### config.mk
export PLATFORM = asap7
export DESIGN_NAME = channel_mean_acc_flat
export DESIGN_NICKNAME = d
export VERILOG_FILES = /design/src/rtl/isp_stat_pkg.sv /design/src/rtl/channel_mean_acc_if.sv /design/src/rtl/mean_round_shift.sv /design/src/rtl/channel_mean_acc.sv /design/src/flat_wrapper.sv
export SDC_FILE = /design/constraint.sdc
export NUM_CORES = 1
export LEC_CHECK = 0
export ABC_AREA = 1
export BUFFER_PORTS_ARGS = -buffer_cell BUFx2_ASAP7_75t_R
export CAP_MARGIN = 20
export CORE_ASPECT_RATIO = 0.5
export CORE_MARGIN = 1.2
export CORE_UTILIZATION = 40
export CORNER = WC
export CTS_CLUSTER_SIZE = 8
export DETAILED_ROUTE_END_ITERATION = 8
export GPL_TIMING_DRIVEN = 0
export PLACE_DENSITY_LB_ADDON = 0.05
export SLEW_MARGIN = 10
export SYNTH_ARGS = -nofsm -noshare
export SYNTH_HDL_FRONTEND = slang
export SYNTH_SLANG_ARGS = --single-unit
### constraint.sdc
# times in ps, capacitances in fF
create_clock -name clk -period 2390 [get_ports clk]
set_input_delay 119.5 -clock clk [delete_from_list [all_inputs] [get_ports clk]]
set_output_delay 119.5 -clock clk [all_outputs]
set_load 2 [all_outputs]
### src/rtl/isp_stat_pkg.sv
// Shared types and width helpers for the ISP statistics blocks.
package isp_stat_pkg;

    typedef enum logic [1:0] {IDLE, ACCUM, CALC, DONE} state_t;

    localparam int RED   = 0;
    localparam int GREEN = 1;
    localparam int BLUE  = 2;

    function automatic int sum_width(input int dw, input int log2_max_pix);
        return dw + log2_max_pix;
    endfunction

    // Never narrower than one bit, even for a single-sample frame limit.
    function automatic int shift_width(input int log2_max_pix);
        return (log2_max_pix < 1) ? 1 : $clog2(log2_max_pix + 1);
    endfunction

endpackage

### src/rtl/channel_mean_acc_if.sv
// Tagged pixel stream with valid/ready handshake and frame markers.
interface channel_mean_acc_if #(
    parameter int NCH = 3,
    parameter int DW  = 8
);
    localparam int CW = (NCH > 1) ? $clog2(NCH) : 1;

    logic          valid_i;
    logic          ready_o;
    logic          sof_i;
    logic          last_i;
    logic [CW-1:0] color_i;
    logic [DW-1:0] value_i;

    modport master (output valid_i, sof_i, last_i, color_i, value_i, input ready_o);
    modport slave  (input valid_i, sof_i, last_i, color_i, value_i, output ready_o);

endinterface

### src/rtl/mean_round_shift.sv
// Combinational rounding right-shift of one channel sum, shift clamped, result saturated to DW.
module mean_round_shift #(
    parameter int DW     = 8,
    parameter int SUM_W  = 28,
    parameter int SW     = 5,
    parameter int MAX_SH = 20
) (
    input  logic [SUM_W-1:0] sum,
    input  logic [SW-1:0]    shift,
    output logic [DW-1:0]    mean
);

    function automatic logic [SW-1:0] clamp_shift(input logic [SW-1:0] sh);
        return (sh > SW'(MAX_SH)) ? SW'(MAX_SH) : sh;
    endfunction

    // One extra bit keeps the rounding increment from wrapping a full sum.
    function automatic logic [SUM_W:0] round_shift(input logic [SUM_W-1:0] s,
                                                   input logic [SW-1:0] sh);
        logic [SUM_W:0] half;
        half = '0;
        if (sh != '0)
            half = (SUM_W+1)'(1) << (sh - 1'b1);
        return ({1'b0, s} + half) >> sh;
    endfunction

    function automatic logic [DW-1:0] sat_dw(input logic [SUM_W:0] v);
        return (v > (SUM_W+1)'({DW{1'b1}})) ? {DW{1'b1}} : v[DW-1:0];
    endfunction

    assign mean = sat_dw(round_shift(sum, clamp_shift(shift)));

endmodule

### src/rtl/channel_mean_acc.sv
// Per-frame, per-channel mean accumulator with frame error status.
// Optional CHANNEL_MEAN_MINMAX_EN adds per-channel min/max outputs.
module channel_mean_acc
    import isp_stat_pkg::*;
#(
    parameter int  NCH          = 3,
    parameter int  DW           = 8,
    parameter int  LOG2_MAX_PIX = 20,
    localparam int SW           = shift_width(LOG2_MAX_PIX)
) (
    input  logic                clk,
    input  logic                rst,
    channel_mean_acc_if.slave   pix,
    input  logic [NCH*SW-1:0]   shift_i,
    output logic [NCH*DW-1:0]   mean_o,
    output logic                mean_valid_o,
    output logic                err_o,
    output logic                busy_o
`ifdef CHANNEL_MEAN_MINMAX_EN
   ,output logic [NCH*DW-1:0]   min_o,
    output logic [NCH*DW-1:0]   max_o
`endif
);

    localparam int SUM_W = sum_width(DW, LOG2_MAX_PIX);
    localparam int CNT_W = LOG2_MAX_PIX + 1;

    state_t           state_q, state_d;
    logic [SUM_W-1:0] sum_q [NCH];
    logic [SUM_W-1:0] sum_d [NCH];
    logic [CNT_W-1:0] cnt_q [NCH];
    logic [CNT_W-1:0] cnt_d [NCH];
    logic [SW-1:0]    shift_q [NCH];
    logic [NCH-1:0]   hit, ovf_hit, mism;
    logic             ovf_q, ovf_d, bad_q, bad_d;
    logic             ready, accept, sof_beat, acc_en;
    logic [NCH*DW-1:0] mean_calc;

    // Returns {overflow, saturated sum}.
    function automatic logic [SUM_W:0] sat_add(input logic [SUM_W-1:0] a,
                                               input logic [DW-1:0] v);
        logic [SUM_W:0] t;
        t = {1'b0, a} + (SUM_W+1)'(v);
        return t[SUM_W] ? {1'b1, {SUM_W{1'b1}}} : t;
    endfunction

    assign ready       = (state_q == IDLE) || (state_q == ACCUM);
    assign pix.ready_o = ready;
    assign busy_o      = (state_q != IDLE);
    assign accept      = pix.valid_i && ready;
    assign sof_beat    = accept && pix.sof_i;
    // Outside a frame only a sof beat contributes; other beats are dropped.
    assign acc_en      = accept && (pix.sof_i || (state_q == ACCUM));

    always_ff @(posedge clk) begin
        if (rst) state_q <= IDLE;
        else     state_q <= state_d;
    end

    always_comb begin
        state_d = state_q;
        case (state_q)
            IDLE:    if (sof_beat) state_d = pix.last_i ? CALC : ACCUM;
            ACCUM:   if (accept && pix.last_i) state_d = CALC;
            CALC:    state_d = DONE;
            default: state_d = IDLE;
        endcase
    end

    // Accumulate stage: a sof beat restarts from cleared sums, counters and flags.
    always_comb begin
        hit     = '0;
        ovf_hit = '0;
        mism    = '0;
        for (int c = 0; c < NCH; c++) begin
            logic [SUM_W:0] add;
            sum_d[c] = sof_beat ? '0 : sum_q[c];
            cnt_d[c] = sof_beat ? '0 : cnt_q[c];
            hit[c]   = acc_en && (int'(pix.color_i) == c);
            add      = sat_add(sum_d[c], pix.value_i);
            if (hit[c]) begin
                sum_d[c]   = add[SUM_W-1:0];
                ovf_hit[c] = add[SUM_W];
                cnt_d[c]   = (&cnt_d[c]) ? cnt_d[c] : cnt_d[c] + 1'b1;
            end
            mism[c] = (shift_q[c] > SW'(LOG2_MAX_PIX)) ||
                      (cnt_q[c] != (CNT_W'(1) << shift_q[c]));
        end
        ovf_d = (sof_beat ? 1'b0 : ovf_q) | (|ovf_hit);
        bad_d = (sof_beat ? 1'b0 : bad_q) | (acc_en && !(|hit));
    end

    for (genvar g = 0; g < NCH; g++) begin : g_round
        mean_round_shift #(
            .DW(DW), .SUM_W(SUM_W), .SW(SW), .MAX_SH(LOG2_MAX_PIX)
        ) u_round (
            .sum   (sum_q[g]),
            .shift (shift_q[g]),
            .mean  (mean_calc[g*DW +: DW])
        );
    end

    always_ff @(posedge clk) begin
        if (rst) begin
            for (int c = 0; c < NCH; c++) begin
                sum_q[c]   <= '0;
                cnt_q[c]   <= '0;
                shift_q[c] <= '0;
            end
            ovf_q        <= 1'b0;
            bad_q        <= 1'b0;
            mean_o       <= '0;
            err_o        <= 1'b0;
            mean_valid_o <= 1'b0;
        end else begin
            mean_valid_o <= 1'b0;
            if (acc_en) begin
                for (int c = 0; c < NCH; c++) begin
                    sum_q[c] <= sum_d[c];
                    cnt_q[c] <= cnt_d[c];
                end
                ovf_q <= ovf_d;
                bad_q <= bad_d;
            end
            if (sof_beat)
                for (int c = 0; c < NCH; c++)
                    shift_q[c] <= shift_i[c*SW +: SW];
            // Output stage: results registered at the end of CALC.
            if (state_q == CALC) begin
                mean_o       <= mean_calc;
                err_o        <= ovf_q | bad_q | (|mism);
                mean_valid_o <= 1'b1;
            end
        end
    end

`ifdef CHANNEL_MEAN_MINMAX_EN
    logic [DW-1:0] min_q [NCH];
    logic [DW-1:0] max_q [NCH];

    always_ff @(posedge clk) begin
        if (rst) begin
            for (int c = 0; c < NCH; c++) begin
                min_q[c] <= '1;
                max_q[c] <= '0;
            end
            min_o <= '0;
            max_o <= '0;
        end else begin
            for (int c = 0; c < NCH; c++) begin
                if (sof_beat) begin
                    min_q[c] <= hit[c] ? pix.value_i : '1;
                    max_q[c] <= hit[c] ? pix.value_i : '0;
                end else if (hit[c]) begin
                    if (pix.value_i < min_q[c]) min_q[c] <= pix.value_i;
                    if (pix.value_i > max_q[c]) max_q[c] <= pix.value_i;
                end
                if (state_q == CALC) begin
                    min_o[c*DW +: DW] <= (cnt_q[c] == '0) ? '0 : min_q[c];
                    max_o[c*DW +: DW] <= (cnt_q[c] == '0) ? '0 : max_q[c];
                end
            end
        end
    end
`endif

endmodule

### src/flat_wrapper.sv
// flat-port wrapper written by rule: the top's interface ports become plain ports
module channel_mean_acc_flat import isp_stat_pkg::*;
#(
    parameter int  NCH          = 3,
    parameter int  DW           = 8,
    parameter int  LOG2_MAX_PIX = 20,
    localparam int SW           = shift_width(LOG2_MAX_PIX)
)
  (clk, rst, shift_i, mean_o, mean_valid_o, err_o, busy_o, pix_valid_i, pix_sof_i, pix_last_i, pix_color_i, pix_value_i, pix_ready_o);
  channel_mean_acc_if #(.NCH(NCH), .DW(DW)) pix_i ();
  input  logic clk;
  input  logic rst;
  input  logic [NCH*SW-1:0] shift_i;
  output logic [NCH*DW-1:0] mean_o;
  output logic mean_valid_o;
  output logic err_o;
  output logic busy_o;
  input wire logic [$bits(pix_i.valid_i)-1:0] pix_valid_i;
  input wire logic [$bits(pix_i.sof_i)-1:0] pix_sof_i;
  input wire logic [$bits(pix_i.last_i)-1:0] pix_last_i;
  input wire logic [$bits(pix_i.color_i)-1:0] pix_color_i;
  input wire logic [$bits(pix_i.value_i)-1:0] pix_value_i;
  output wire logic [$bits(pix_i.ready_o)-1:0] pix_ready_o;
  assign pix_i.valid_i = pix_valid_i;
  assign pix_i.sof_i = pix_sof_i;
  assign pix_i.last_i = pix_last_i;
  assign pix_i.color_i = pix_color_i;
  assign pix_i.value_i = pix_value_i;
  assign pix_ready_o = pix_i.ready_o;
  channel_mean_acc #(.NCH(NCH), .DW(DW), .LOG2_MAX_PIX(LOG2_MAX_PIX)) u_core (.clk(clk), .rst(rst), .pix(pix_i), .shift_i(shift_i), .mean_o(mean_o), .mean_valid_o(mean_valid_o), .err_o(err_o), .busy_o(busy_o));
endmodule
==> impl_metrics.py, run 1 <==
metrics = {
    "place": {
        "gp_congestion": 0.638,
        "io_buffers": 56,
        "hpwl_um": 11500,
        "placed_area_um2": 414,
    },
    "logic_synthesis": {
        "ys.warnings.count": 1,
        "synth-seq-cells": 192,
        "synth_cells": 3721,
        "synth_fp_nets": 3763,
        "syn_area_per_cell_um2": 0.109,
        "async_flop_share_pct": 0,
        "synth_area_um2": 404,
        "seq_area_frac_synth_pct": 13.9,
        "ys_types": 51,
        "yosys_most_used_dff": "DFFHQNx1",
    },
    "timing": {
        "slew_headroom_pct": 48.5,
        "tightest_slew_ps": 165,
        "max_freq_ghz": 0.592,
        "post-route-min-period_ps": 1690,
        "rsz0062_at_grt": "false",
        "min_period_over_period_pct": 70.7,
        "finClkSkew_ps": 13.0,
        "fin_hold_ws_ps": 50.6,
        "setup_viol": 0,
        "fin_setup_tns_ps": 0,
        "hold_viol": 0,
        "finalMaxSlewViolations": 0,
    },
    "pwr": {
        "ir_drop_uv": 518,
        "fin_total_pwr_uw": 277,
        "power_density_nw_per_um2": 650,
        "leakage_uw": 5.89,
    },
    "setup_path": {
        "cp_slowest_cell": "DFFHQNx1",
        "max_stage_delay_ps": 111,
        "worstSetupStartpointType": "flip-flop",
        "critical_path_class": "reg -> reg",
        "critPathRequiredTime_ps": 2457,
        "cp_max_fo": 10,
        "critPathArrivalTime_ps": 1757,
        "critPathCaptureType": "flip-flop",
        "cp_common_cell": "BUFx2",
    },
    "clock_tree": {
        "root_buffer": "BUFx16f",
        "h-tree-depth": 4,
        "clk_pin_slew_worst_paths_ps": 21,
        "clock_path_buffers": 2,
        "cts_tree": "built",
        "cts_hold_buf": 0,
        "post_cts_resized": 0,
        "clkSinkCount": 192,
        "clk_latency_ps": 101,
        "cts_setup_buffers": 0,
        "cts_buffers": 17,
    },
    "drt": {
        "num_vias": 34100,
        "final_antenna_net_count": 0,
        "vias_per_cell": 8.49,
        "drt_iter0_drc": 536,
        "drt_pass1_iterations": 5,
        "drcViolationCount": 0,
        "routed_wl_um": 13700,
        "wire_per_inst_um": 3.41,
    },
    "final_layout": {
        "final_area_um2": 426,
        "area_growth_pct": 5.38,
        "antenna_cells": 0,
        "final_nets": 3838,
        "drive_above_1_share_pct": 22.8,
        "n_fill_cell": 5455,
    },
    "global_route": {
        "grt_max_degree": 19,
        "grt_pass1_vias": 29000,
        "grt_use_total_pct": 13.6,
        "grt_overflow": 0,
        "grt_pass1_wl_um": 19100,
    },
    "floorplan": {
        "pin_count": 58,
        "start_util_pct": 40.7,
        "die_area_um2": 1180,
        "die_y_um": 24.9,
        "die_x_um": 47.3,
        "core_um2": 994,
        "num_rows": 82,
    },
    "status": {
        "status": "finished, final reports clean",
    },
    "worst_hold_path": {
        "hp-class": "in -> reg",
    },
    "run": {
        "maxCapViolCount": 0,
    },
}
cell families after synthesis:
kind of cell               Yosys count  synth area share (%)
and+or+nand+nor                   1366                  33.6
DFF                                192                  13.9
AOI/OAI and AO/OA                 1256                  35.0
xor gates and xnor gates           159                  6.31
adders and majority gates           18                 0.801
buffers and inverters              730                  10.5
worst max-delay path, delay by kind of cell, from the launching register on:
kind,cells,cell delay [ps]
simple gates,12,534
fa+ha+maj,3,171
buf+inv,10,661
flops,1,111
compound gates,3,144
power by group:
part / internal [uW] / switching [uW]
Combinational: 28.1 / 53.9
Clock: 72.1 / 36.7
Sequential: 78.4 / 1.49
Total: 179 / 92.1
layer usage:
metal	GRT usage (%)	wire length (um)	up-vias	part of all wire (%)
M5	1.75	213	0	1.6
M6	0	0	0	0
M4	4.53	1450	182	11
M2	34.1	5880	19200	43
M3	25.9	6140	2073	45
M1	-	-	12600	-
M7	0	0	-	0
placed cells by master, fill, tap and decap left out, drive strengths merged, types with 7 or more instances in the layout:
cell type  instances
OR5               12
AND3             125
AND5              22
AND2             139
AO32              76
BUF              313
OAI21            363
OA211             28
OAI22             42
AO221              9
OR3               57
NOR3              46
NAND3             74
FA                12
INV              499
AOI21            341
AO21             244
XNOR2             14
AND4              20
OA21              82
AOI22              7
OR4               13
AO22              57
XOR2             145
NOR2             424
DFFHQN           192
NAND2            429
registers in the layout, indices dropped and copies added, names as in the netlist:
| signal | count |
|---|---|
| u_core.cnt_q | 63 |
| u_core.shift_q | 15 |
| u_core.mean_o | 24 |
| u_core.err_o | 1 |
| u_core.sum_q | 84 |
| u_core.ovf_q | 1 |
| u_core.state_q | 2 |
| u_core.mean_valid_o | 1 |
| u_core.bad_q | 1 |
final cells by class:
type	instances	area (um^2)	share of cell area, %
clock buffer	22	9.27	2.18
multi-input combinational	2799	306	71.8
clock inverter	10	2.36	0.555
timing repair buffer	56	4.08	0.959
sequential	192	56.0	13.2
tap	206	6.01	1.41
inverter	495	22.6	5.30
buffer	235	19.9	4.67
cell usage after synthesis, drive strengths merged, types with 46 or more instances:
cell type    n  area share, %
AND2       139            3.0
OR3         57            1.2
AND3       125            2.7
OA21        82            2.1
NAND2      429            9.9
AOI21      341            9.8
INV        495            5.6
NOR2       424            9.7
DFFHQN     192             14
XOR2       145            5.8
AO22        57            1.9
AO32        76            2.2
NAND3       74            3.1
OAI21      363             10
AO21       244            5.3
BUF        235            4.9
NOR3        46            2.0
worst paths after layout:
| check | startpoint | cells after the start | slack, ps | to |
|---|---|---|---|---|
| worst max register to register | u_core.state_q[1] | 28 | 700 | u_core.sum_q[0][52] |
| worst min register to register | u_core.sum_q[0][18] | 1 | 77 | u_core.sum_q[0][18] |
| worst max-delay path | u_core.state_q[1] | 28 | 700 | u_core.sum_q[0][52] |
| worst min-delay path | shift_i[12] | 2 | 51 | u_core.shift_q[0][12] |
stage by stage:
stage	std cells	setup WS, ps	util (%)
6_report	4015	700	42.8
5_1_grt	4015	647	42.8
4_1_cts	4015	696	42.8
3_5_place_dp	3983	695	41.7
3_3_place_gp	3983	688	41.7
2_1_floorplan	3721	981	-
(Power assumes the default switching activity.)
==> run 2: changes to the inputs <==
clock period = 1500 ps   (was 2390 ps; I/O delays follow)
==> run 2 against run 1 <==
Compared with the run above:
- first-iteration DRC count up 3.7%
- sequential power up 59%
- final area up 0.11%
- register-to-register slack worse by 640 ps
- sequential share of layout area about the same
- total power up 58%
- critical path depth down 2
- clock skew down 1.3 ps
- worst hold slack worse by 37 ps
==> impl_metrics.py, run 2 (synthesis gave the netlist of run 1 again) <==
metrics = {
    "status": {
        "status": "finished, final reports clean",
    },
    "clock_tree": {
        "cts_setup_buffers": 0,
        "cts_buffers": 17,
        "clock_path_buffers": 2,
        "clk_latency_ps": 100,
        "clkSinkCount": 192,
        "root_buffer": "BUFx16f",
        "clk_pin_slew_worst_paths_ps": 22,
        "cts_tree": "built",
        "h-tree-depth": 4,
    },
    "timing": {
        "rsz0062_at_grt": "false",
        "tightest_slew_ps": 166,
        "finalMaxSlewViolations": 0,
        "min_period_over_period_pct": 95.9,
        "max_freq_ghz": 0.695,
        "finClkSkew_ps": 11.7,
        "slew_headroom_pct": 48.2,
        "hold_viol": 0,
        "setup_viol": 0,
        "post-route-min-period_ps": 1439,
    },
    "final_layout": {
        "final_common_cell": "INVx1",
        "top_regs": "u_core.sum_q (84), u_core.cnt_q (63), u_core.mean_o (24)",
        "layout_common_cells": "INVx1 (461), NOR2x1 (390), NAND2x1 (384), OAI21x1 (363), AOI21x1 (341)",
        "final_area_um2": 426,
        "n_fill_cell": 5454,
        "largest_reg_flops": 84,
        "drive_above_1_share_pct": 22.8,
        "seq_area_um2": 56.0,
        "multi_input_area_um2": 306,
        "final_nets": 3842,
        "regMostFlops": "u_core.sum_q",
        "area_growth_pct": 5.49,
        "antenna_cells": 0,
    },
    "pwr": {
        "power_density_nw_per_um2": 1020,
        "leakage_uw": 5.90,
        "fin_total_pwr_uw": 437,
        "ir_drop_uv": 830,
    },
    "global_route": {
        "grt_use_total_pct": 13.6,
        "grt_max_degree": 20,
        "grt_pass1_wl_um": 19000,
        "grt_pass1_vias": 29000,
        "grt_overflow": 0,
    },
    "setup_path": {
        "worstReg2RegStart": "u_core.state_q[1]",
        "worstSetupStartpointType": "flip-flop",
        "critPathRequiredTime_ps": 1568,
        "cp_max_fo": 19,
        "critical_path_class": "reg -> reg",
        "reg2reg_setup_slack_ps": 61,
        "r2r_cells": 26,
        "critPathCaptureType": "flip-flop",
        "startpoint": "u_core.state_q[1]",
        "critPathArrivalTime_ps": 1507,
        "worstReg2RegEnd": "u_core.sum_q[0][52]",
    },
    "drt": {
        "num_vias": 34000,
        "vias_per_cell": 8.46,
        "drt_iter0_drc": 556,
        "wire_per_inst_um": 3.37,
        "final_antenna_net_count": 0,
        "drt_pass1_iterations": 4,
        "routed_wl_um": 13600,
        "drcViolationCount": 0,
    },
    "floorplan": {
        "die_x_um": 47.3,
        "start_util_pct": 40.7,
        "core_um2": 994,
        "die_area_um2": 1180,
        "pin_count": 58,
        "num_rows": 82,
        "die_y_um": 24.9,
    },
    "worst_hold_path": {
        "hold_end": "u_core.shift_q[0][13]",
        "hp-class": "in -> reg",
        "hold_path_depth": 2,
        "min-delay-start": "shift_i[13]",
    },
    "place": {
        "gp_congestion": 0.638,
        "hpwl_um": 11500,
        "io_buffers": 56,
        "placed_area_um2": 414,
    },
    "run": {
        "maxCapViolCount": 0,
    },
}
## run 2: stage by stage
step | hold slack (ps) | cells | worst slack [ps] | TNS, ps | util (%)
finish | 13.2 | 4019 | 61.1 | 0 | 42.9
global route | 4.05 | 4019 | 15.5 | 0 | 42.9
CTS | 4.00 | 4020 | 12.2 | 0 | 42.9
detailed placement | 77.1 | 3983 | -174 | -4307 | 41.7
global placement | 76.0 | 3983 | -181 | -4460 | 41.7
floorplan | 74.1 | 3721 | 91.3 | 0 | -
## run 2: worst max path at each step
stage / endpoint / cells past startpoint
2_1_floorplan: u_core.sum_q[0][48] / 28
3_3_place_gp: u_core.sum_q[0][49] / 28
3_5_place_dp: u_core.sum_q[0][46] / 28
4_1_cts: u_core.sum_q[0][52] / 26
5_1_grt: u_core.sum_q[0][52] / 26
6_report: u_core.sum_q[0][52] / 26
## run 2: where the power goes
part | total (uW) | internal (uW) | switching (uW)
clock | 173 | 115 | 58.2
sequential | 128 | 125 | 2.36
combinational | 136 | 45.0 | 85.6
## run 2: layout make-up
cell class              count  share of cell area [%]
plain buffers             231                    4.63
clock buffers              22                    2.18
clock inverters            10                   0.554
inverters                 495                    5.29
multi-input cells        2799                    71.7
flip-flops and latches    192                    13.1
well taps                 206                    1.41
repair buffers             64                    1.09
## run 2: worst max-delay path: stages (launching register included)
cell	delay, ps
DFFHQNx1	110
NAND2x1	46
NOR2x1	28
BUFx3	68
BUFx6f	70
BUFx3	62
BUFx3	64
NOR2x1	36
NAND2x1	25
FAx1	64
FAx1	64
OA211x2	69
OR4x1	53
OA211x2	55
BUFx2	33
FAx1	44
NAND2x1	32
OR3x1	53
INVx1	25
AND4x1	61
AND3x1	44
AND4x1	67
AND2x2	45
BUFx2	54
INVx1	52
AND3x1	39
OAI22x1	20
## run 2: layer usage
metal	routed length, um	GRT usage [%]	vias to the layer above
M1	-	-	12600
M5	193	1.70	0
M3	6090	25.8	2006
M2	5840	33.9	19200
M6	0	0	0
M4	1430	4.52	154
M7	0	0	-
## run 2: repair_timing
| item | CTS | global route |
|---|---|---|
| pin swaps | 0 | 0 |
| gates resized for setup | 8 | 3 |
| endpoints found under the hold margin | 8 | 0 |
| hold buffers | 8 | 0 |
| endpoints found under the setup margin | 67 | 9 |
